[config.mk]
export PLATFORM = ihp-sg13g2
export DESIGN_NAME = fetch_unit
export DESIGN_NICKNAME = d
export VERILOG_FILES = /design/src/rtl/fetch_unit.sv
export SDC_FILE = /design/constraint.sdc
export NUM_CORES = 1
export LEC_CHECK = 0
export BUFFER_PORTS_ARGS = -buffer_cell sg13g2_buf_2
export CORE_MARGIN = 22
export CORE_UTILIZATION = 50
export CTS_CLUSTER_DIAMETER = 100
export DETAILED_ROUTE_END_ITERATION = 10
export PLACE_DENSITY = 0.77
export SYNTH_ARGS = -nofsm -noshare
export SYNTH_HDL_FRONTEND = slang
export SYNTH_SLANG_ARGS = --single-unit
[constraint.sdc]
create_clock -name clk -period 4.01 [get_ports clk]
set_input_delay 0.6015 -clock clk [delete_from_list [all_inputs] [get_ports clk]]
set_output_delay 0.6015 -clock clk [all_outputs]
set_load 0.01 [all_outputs]
[src/rtl/fetch_unit.sv]
// rtl/fetch_unit.sv - instruction fetch stage: imem address generation, PC/word pairing, decode output register
module fetch_unit #(
    parameter logic [31:0] RESET_PC = 32'h0000_0000
) (
    input  logic        clk,
    input  logic        rst,
    output logic [31:0] imem_addr,
    input  logic [31:0] imem_inst,
    input  logic        redirect_valid,
    input  logic [31:0] redirect_pc,
    output logic        out_valid,
    output logic [31:0] out_pc,
    output logic [31:0] out_inst,
    input  logic        out_ready,
    output logic [31:0] fetch_count
);

    logic [31:0] req_pc_q, req_pc_d;
    logic        req_valid_q, req_valid_d;
    logic        out_valid_q, out_valid_d;
    logic [31:0] out_pc_q, out_pc_d;
    logic [31:0] out_inst_q, out_inst_d;
    logic [31:0] fetch_count_q, fetch_count_d;
    logic        accept;
    logic        handshake;
    logic [31:0] next_addr;
    logic        redirect_lsb_unused;

    assign redirect_lsb_unused = ^redirect_pc[1:0];

    always_comb begin
        accept    = req_valid_q && !redirect_valid && (!out_valid_q || out_ready);
        handshake = out_valid_q && out_ready && !redirect_valid;

        // Replaying req_pc_q on a stall keeps the same word on imem_inst next cycle.
        if (rst) begin
            next_addr = RESET_PC;
        end else if (redirect_valid) begin
            next_addr = {redirect_pc[31:2], 2'b00};
        end else if (!req_valid_q) begin
            next_addr = req_pc_q;
        end else if (accept) begin
            next_addr = req_pc_q + 32'd4;
        end else begin
            next_addr = req_pc_q;
        end

        req_pc_d    = next_addr;
        req_valid_d = 1'b1;

        out_valid_d = out_valid_q;
        out_pc_d    = out_pc_q;
        out_inst_d  = out_inst_q;
        if (redirect_valid) begin
            out_valid_d = 1'b0;
        end else if (accept) begin
            out_valid_d = 1'b1;
            out_pc_d    = req_pc_q;
            out_inst_d  = imem_inst;
        end else if (out_ready) begin
            out_valid_d = 1'b0;
        end

        fetch_count_d = fetch_count_q + {31'd0, handshake};
    end

    always_ff @(posedge clk) begin
        if (rst) begin
            req_pc_q      <= RESET_PC;
            req_valid_q   <= 1'b0;
            out_valid_q   <= 1'b0;
            out_pc_q      <= 32'd0;
            out_inst_q    <= 32'd0;
            fetch_count_q <= 32'd0;
        end else begin
            req_pc_q      <= req_pc_d;
            req_valid_q   <= req_valid_d;
            out_valid_q   <= out_valid_d;
            out_pc_q      <= out_pc_d;
            out_inst_q    <= out_inst_d;
            fetch_count_q <= fetch_count_d;
        end
    end

    assign imem_addr   = next_addr;
    assign out_valid   = out_valid_q;
    assign out_pc      = out_pc_q;
    assign out_inst    = out_inst_q;
    assign fetch_count = fetch_count_q;

endmodule

=== Word level (Yosys, flattened, before mapping) ===
Cells that the tools add are included.

* Bits in registers: 130
* Input port bits: 68
* Output and inout bits: 129
* Word-level logic and storage cells: 26

* Add/subtract/negate cells: 2
* Muxes and demuxes: 7
* Bitwise logic cells: 1
* Reduce and logical (&&, ||, !) cells: 10

{| class="wikitable"
|+ Operator list
! operator !! count
|-
| 2-to-1 mux 32 bit || 4
|-
| adder 32 x 1 -> 32 bit || 1
|-
| adder 32 x 3 -> 32 bit, second input constant || 1
|-
| logical AND 1 bit || 4
|-
| 2-to-1 mux 1 bit || 3
|-
| logical NOT 1 bit || 2
|-
| AND reduction 2 bit || 1
|-
| nonzero test 2 bit || 1
|-
| OR reduction 2 bit || 1
|-
| logical OR 1 bit || 1
|-
| NOT 1 bit || 1
|}

=== Logic depth before layout (Yosys ltp) ===
Gate-level depths: netlist of run 1.

* Depth after elaboration: 7
* Mapped depth: 8
* Mapped depth without buffers: 5

=== Least setup slack after synthesis of run 1 ===
No wires, ideal clock.

* Path kind: input to output
* Start: input out_ready
* End: output imem_addr[25]
* Data arrival time: 1.530 ns
* Slack: 1.879 ns
* Stages on the path: 8
* Path buffers: 3
* Cell sequence: nand2b_1 > buf_1 > and3_1 > buf_2 > buf_2 > nand3_1 > mux2_1 > nor3_1

* Cells in the longest elaborated chain, start to end: 6

{| class="wikitable"
|+ RTL lines
! item !! line !! RTL
|-
| start, declared || 14 || <nowiki>input logic out_ready,</nowiki>
|-
| logical OR 1 bit || 32 || <nowiki>accept = req_valid_q && !redirect_valid && (!out_valid_q || out_ready);</nowiki>
|-
| logical AND 1 bit || 32 ||
|-
| 2-to-1 mux 32 bit || 42 || <nowiki>end else if (accept) begin</nowiki>
|-
| 2-to-1 mux 32 bit || 40 || <nowiki>end else if (!req_valid_q) begin</nowiki>
|-
| 2-to-1 mux 32 bit || 38 || <nowiki>end else if (redirect_valid) begin</nowiki>
|-
| 2-to-1 mux 32 bit || 36 || <nowiki>if (rst) begin</nowiki>
|-
| end, declared || 7 || <nowiki>output logic [31:0] imem_addr,</nowiki>
|}

No other way between the ends.

=== Worst setup path in the final report of run 1 ===
* Start: input redirect_valid
* End: output imem_addr[24]

* Cells in the longest elaborated chain, start to end: 7

{| class="wikitable"
|+ RTL lines
! item !! line !! RTL
|-
| start, declared || 9 || <nowiki>input logic redirect_valid,</nowiki>
|-
| logical NOT 1 bit || 32 ||
|-
| logical AND 1 bit (2 in series) || 32 ||
|-
| 2-to-1 mux 32 bit || 42 ||
|-
| 2-to-1 mux 32 bit || 40 ||
|-
| 2-to-1 mux 32 bit (*) || 38 ||
|-
| 2-to-1 mux 32 bit (*) || 36 ||
|}

Every way passes the cells marked *; elsewhere a longest branch is shown, timed or not.

==> results.sh, run 1 <==
export IMPL_track_usage_pct=9.34
export IMPL_slowest_delay_ns=0.25
export IMPL_p_seq_share_pct=49.8
export IMPL_ant_nets=0
export IMPL_max_cap_violations=0
export IMPL_min_path_type="reg -> reg"
export IMPL_rows=40
export IMPL_tap_cell_count=0
export IMPL_startpoint_type="input pin"
export IMPL_relSlewSlack_pct=83.2
export IMPL_io_buffers=194
export IMPL_ys_seq_area_share_pct=53.3
export IMPL_hold_violations=0
export IMPL_cts_resized=0
export IMPL_p_comb_share_pct=5.1
export IMPL_critical_path_class="in -> out"
export IMPL_wl_metal3_um=11400
export IMPL_rsz0062_at_grt="false"
export IMPL_synth_top_cells_by_area="dfrbpq_1 (53%), nand2_1 (9.3%), a21oi_1 (6.8%)"
export IMPL_p_leak_nw=545
export IMPL_syn_inst=729
export IMPL_area_growth_pct=34.5
export IMPL_final_common_cell="buf_2"
export IMPL_boundaryPins=197
export IMPL_crit_slowest_cell="and3_1"
export IMPL_violations="fanout limit"
export IMPL_grt_pass1_vias=6044
export IMPL_end_kind="primary output"
export IMPL_required_ns=3.41
export IMPL_wl_metal2_um=15400
export IMPL_switchingPower_mw=0.613
export IMPL_grt_max_degree=17
export IMPL_core_sq_um=23300
export IMPL_h_tree_depth=5
export IMPL_cts_buffers=49
export IMPL_cts_setup_buffers=0
export IMPL_critPathMaxFanout=8
export IMPL_cp_top_family="simple AND/OR/NAND/NOR gates"
export IMPL_drive_gt1_share_pct=22.4
export IMPL_die_h_um=199
export IMPL_antenna_cells=0
export IMPL_fin_skew_ns=0.00431
export IMPL_p_int_mw=3.07
export IMPL_cts_hold_buf=0
export IMPL_netlist_area_sq_um=12000
export IMPL_antenna_found_initial=0
export IMPL_dr_wl_metal4_um=607
export IMPL_tightest_slew_ns=0.421
export IMPL_drc=0
export IMPL_final_cell_mix="buf_2 (194), nand2_1 (153), dfrbpq_1 (130), tiehi (130), a21oi_1 (90)"
export IMPL_p_per_area_nw_per_um2=229
export IMPL_fin_crit_ns=2.71
export IMPL_avgSynthCellArea_sq_um=16.4
export IMPL_ctsLongestPathBuffers=3
export IMPL_clk_latency_ns=0.37
export IMPL_crit_arrival_ns=2.11
export IMPL_status="complete, but fails checks"
export IMPL_worst_path_buf_inv=4
export IMPL_nets=1176
export IMPL_clock_fmax_ghz=0.369
export IMPL_die_w_um=199
export IMPL_path_cells="buf_2 -> nor2b_2 -> and3_1 -> buf_1 -> buf_1 -> and4_1 -> nor3_1 -> nor4_1 -> buf_2"
export IMPL_root_buffer="buf_8"
export IMPL_post_drt_wl_per_cell_um=24.7
export IMPL_tns_ns=0
export IMPL_holdWs_ns=0.290
export IMPL_synthDistinctLibCells=31
export IMPL_detailedRoute_firstIterationViolations=352
export IMPL_grt_pass1_wl_um=42000
export IMPL_setup_viol=0
export IMPL_start_util_pct=51.3
export IMPL_drv_slew=0
export IMPL_vias_per_cell=5.31
export IMPL_peakVddDrop_mv=2.58
export IMPL_firstDrtPassIters=5
export IMPL_dieArea_sq_um=39500
export IMPL_drv_fanout=1
export IMPL_routed_wl_um=27400
export IMPL_ys_ff_latch=130
export IMPL_vias=5886
export IMPL_yosysTopAreaCell="dfrbpq_1"
export IMPL_grt_overflow=0
export IMPL_yosys_area_top_type_share_pct=53.3
export IMPL_dp_hpwl_um=21600
export IMPL_cts_tree="built"
export IMPL_clock_sinks=130
export IMPL_gp_congestion=0.562
export IMPL_p_sw_share_pct=16.7
export IMPL_period_share_pct=67.6
export IMPL_clkTransAtPathRegs_ns=0.02
export IMPL_synth_warnings=1
export IMPL_clkPwrFrac_pct=45.2
[cell type report]
class	count	area [sq um]
Fill cell	1176	7210
Clock buffer	49	1500
Inverter	9	49.0
Tie cell	130	943
Multi-Input combinational cell	534	5010
Sequential cell	130	6370
Clock inverter	2	10.9
Timing Repair Buffer	254	2200
[power by group through the flow]
stage | clock, mW | sequential [mW] | combinational [mW]
floorplan | 0 | 1.84 | 0.106
global placement | 0 | 1.84 | 0.183
detailed placement | 0 | 1.84 | 0.185
CTS | 1.68 | 1.83 | 0.186
global route | 1.73 | 1.83 | 0.211
finish | 1.66 | 1.83 | 0.187
[path summary, 6_finish.rpt]
check / startpoint / end / slack (ns) / depth (start not counted)
max: redirect_valid / imem_addr[24] / 1.30 / 9
min: req_pc_q[0] / req_pc_q[0] / 0.29 / 1
max reg2reg: out_valid / out_pc[20] / 2.34 / 8
min reg2reg: req_pc_q[0] / req_pc_q[0] / 0.29 / 1
[Yosys cell counts]
master / n
nand2_1: 153
dfrbpq_1: 130
a21oi_1: 90
nor2_1: 57
buf_1: 41
nand4_1: 34
xor2_1: 28
nor3_1: 26
and2_1: 25
nand3_1: 22
o21ai_1: 21
mux2_1: 14
nor2b_1: 13
xnor2_1: 11
inv_1: 9
and4_1: 7
or3_1: 7
and3_1: 6
nor4_1: 6
buf_2: 5
buf_8: 5
buf_4: 4
a21o_1: 3
or2_1: 3
nand2b_1: 2
nor3_2: 2
a21oi_2: 1
nand3b_1: 1
nor2b_2: 1
nor4_2: 1
tiehi: 1
[worst register-to-register path, stage delays in order, from the launching register on]
cell      delay [ns]
dfrbpq_1        0.19
nand2b_1        0.19
nand2_1         0.22
buf_1           0.20
buf_1           0.21
buf_1           0.18
buf_1           0.19
nand2_1         0.09
a21oi_1         0.07
[kinds of logic after synthesis]
kind of cell           after synthesis  share of synthesized area, %
AND/OR/NAND/NOR                    366                          26.2
multiplexers                        14                          2.12
other                                1                        0.0607
XOR/XNOR                            39                          4.74
flip-flops                         130                          53.3
buffers and inverters               64                          4.75
AO/OA/AOI/OAI                      115                          8.86
[registers in the layout, summed over array words and instances, names as in the netlist]
name / flops
out_pc: 32
req_valid_q: 1
fetch_count: 32
out_inst: 32
out_valid: 1
req_pc_q: 32
[metrics by stage]
stage | utilization, % | setup WS (ns) | area, sq um | power, mW | instances
final | 69.0 | 1.30 | 16100 | 3.68 | 1108
after global routing | 69.0 | 1.14 | 16100 | 3.78 | 1108
after CTS | 69.0 | 1.31 | 16100 | 3.69 | 1108
after detailed placement | 62.5 | 1.32 | 14600 | 2.03 | 1057
after global placement | 62.5 | 1.36 | 14600 | 2.02 | 1057
after floorplan | - | 1.88 | 12900 | 1.95 | 858
[metal layers]
| metal | global-route usage (%) | vias to the layer above | part of all wire, % |
|---|---|---|---|
| Metal4 | 0 | 0 | 2.2 |
| Metal3 | 13.7 | 112 | 41 |
| Metal1 | - | 3209 | - |
| Metal2 | 25.0 | 2565 | 56 |
| Metal5 | 0 | - | 0 |
Note: power is estimated with default switching activity, not from simulation.
==> run 2, diff against run 1 <==
clock period = 2.5 ns   (was 4.01 ns; I/O delays follow)
==> run 2 against run 1 <==
Effect of this change:
- the run still ends with fanout limit unresolved
- power increased by 60%
- clock skew about the same
- critical path depth decreased by 1
- global-route usage shrank 0.19 points
- non-clock buffer count rose by 2
- register-to-register slack got worse by 1.5 ns
- setup slack got worse by 1.0 ns
- critical endpoint is now imem_addr[14]
==> results.sh, run 2 (synthesis gave the netlist of run 1 again) <==
export IMPL_drv_fanout=1
export IMPL_r2r_start="out_valid"
export IMPL_ant_nets=0
export IMPL_dieArea_sq_um=39500
export IMPL_required_ns=2.12
export IMPL_relSlewSlack_pct=84.2
export IMPL_grt_max_degree=17
export IMPL_min_path_cells=3
export IMPL_start_util_pct=51.3
export IMPL_die_w_um=199
export IMPL_rows=40
export IMPL_cts_buffers=49
export IMPL_hold_violations=0
export IMPL_whs_endpoint="out_inst[27]"
export IMPL_io_buffers=194
export IMPL_min_from="imem_inst[27]"
export IMPL_startpoint_type="flip-flop"
export IMPL_cts_resized=0
export IMPL_min_path_type="in -> reg"
export IMPL_root_buffer="buf_8"
export IMPL_cts_tree="built"
export IMPL_fin_crit_ns=2.23
export IMPL_critical_path_class="reg -> out"
export IMPL_clock_sinks=130
export IMPL_vias_per_cell=5.36
export IMPL_setup_viol=0
export IMPL_detailedRoute_firstIterationViolations=329
export IMPL_antenna_cells=0
export IMPL_period_share_pct=89.1
export IMPL_crit_slowest_cell="and3_1"
export IMPL_r2r_end="fetch_count[28]"
export IMPL_die_h_um=199
export IMPL_firstDrtPassIters=5
export IMPL_clock_fmax_ghz=0.449
export IMPL_tightest_slew_ns=0.397
export IMPL_dpl_instance_area_sq_um=14600
export IMPL_grt_overflow=0
export IMPL_nets=1178
export IMPL_cts_hold_buf=0
export IMPL_peakVddDrop_mv=4.93
export IMPL_tap_cell_count=0
export IMPL_seq_area_sq_um=6370
export IMPL_drc=0
export IMPL_fin_skew_ns=0.00478
export IMPL_r2r_slack_ns=0.85
export IMPL_max_cap_violations=0
export IMPL_violations="fanout limit"
export IMPL_ctsLongestPathBuffers=3
export IMPL_multi_input_area_sq_um=5010
export IMPL_dp_hpwl_um=21300
export IMPL_total_power_mw=5.89
export IMPL_track_usage_pct=9.15
export IMPL_status="complete, but fails checks"
export IMPL_rsz0062_at_grt="false"
export IMPL_post_drt_wl_per_cell_um=24.0
export IMPL_final_cell_mix="buf_2 (196), nand2_1 (153), dfrbpq_1 (130), tiehi (130), a21oi_1 (90)"
export IMPL_critPathMaxFanout=7
export IMPL_final_common_cell="buf_2"
export IMPL_fillers=1108
export IMPL_h_tree_depth=5
export IMPL_crit_top_cell="buf_1"
export IMPL_grt_pass1_wl_um=40900
export IMPL_grt_pass1_vias=5997
export IMPL_routed_wl_um=26700
export IMPL_slowest_delay_ns=0.24
export IMPL_gp_congestion=0.563
export IMPL_boundaryPins=197
export IMPL_vias=5953
export IMPL_path_cells="and4_1 -> and3_1 -> buf_1 -> buf_1 -> nand4_1 -> mux2_1 -> nor3_1 -> buf_2"
export IMPL_clkTransAtPathRegs_ns=0.02
export IMPL_stdcell_area_sq_um=16100
export IMPL_p_leak_nw=557
export IMPL_crit_arrival_ns=1.85
export IMPL_core_sq_um=23300
export IMPL_drive_gt1_share_pct=22.5
export IMPL_area_growth_pct=34.7
export IMPL_tns_ns=0
export IMPL_end_kind="primary output"
export IMPL_p_per_area_nw_per_um2=366
export IMPL_drv_slew=0
export IMPL_antenna_found_initial=0
export IMPL_r2r_cells=5
export IMPL_clk_latency_ns=0.37
export IMPL_cts_setup_buffers=0
==> run 2: changes by cell type in the layout (fill, tap and decap cells not counted), sizes merged <==
cell and delta:
buf +2
==> run 2: worst max-delay path by stage <==
| stage | startpoint | cells after the start | slack (ns) | to |
|---|---|---|---|---|
| finish | req_pc_q[4] | 8 | 0.27 | imem_addr[14] |
| global route | req_pc_q[4] | 8 | 0.13 | imem_addr[14] |
| floorplan | out_ready | 8 | 0.82 | imem_addr[25] |
| global placement | redirect_valid | 9 | 0.46 | imem_addr[14] |
| CTS | req_pc_q[4] | 8 | 0.27 | imem_addr[14] |
| detailed placement | redirect_valid | 9 | 0.44 | imem_addr[14] |
==> run 2: report_power, final <==
group | switching [mW] | total, mW | internal, mW
Sequential | 0.0369 | 2.94 | 2.90
Clock | 0.759 | 2.65 | 1.89
Combinational | 0.176 | 0.299 | 0.123
==> run 2: critical path, delay by kind of cell, from the launching register on <==
family	cells	cell delay, ns
buf+inv	3	0.44
flops	1	0.21
simple gates	4	0.67
mux	1	0.17
==> run 2: per-stage QoR <==
stage,util (%),setup WS [ns],hold slack (ns),instances
2_1_floorplan,-,0.822,0.264,858
3_5_place_dp,62.6,0.439,0.286,1059
6_report,69.1,0.271,0.177,1110
5_1_grt,69.1,0.135,0.154,1110
4_1_cts,69.1,0.270,0.153,1110
3_3_place_gp,62.6,0.456,0.278,1059
==> run 2: area by class of cell <==
cell class / instances / share of cell area, %
clock buffer: 49 / 9.34
clock inverter: 2 / 0.0676
inverter: 9 / 0.304
multi-input combinational: 534 / 31.1
sequential: 130 / 39.6
tie: 130 / 5.86
timing repair buffer: 256 / 13.7
==> run 2: routing by layer <==
metal | vias up | track usage [%] | routed length (um)
Metal1 | 3194 | - | -
Metal2 | 2665 | 23.5 | 14700
Metal3 | 94 | 14.2 | 11500
Metal4 | 0 | 0 | 528
Metal5 | - | 0 | 0
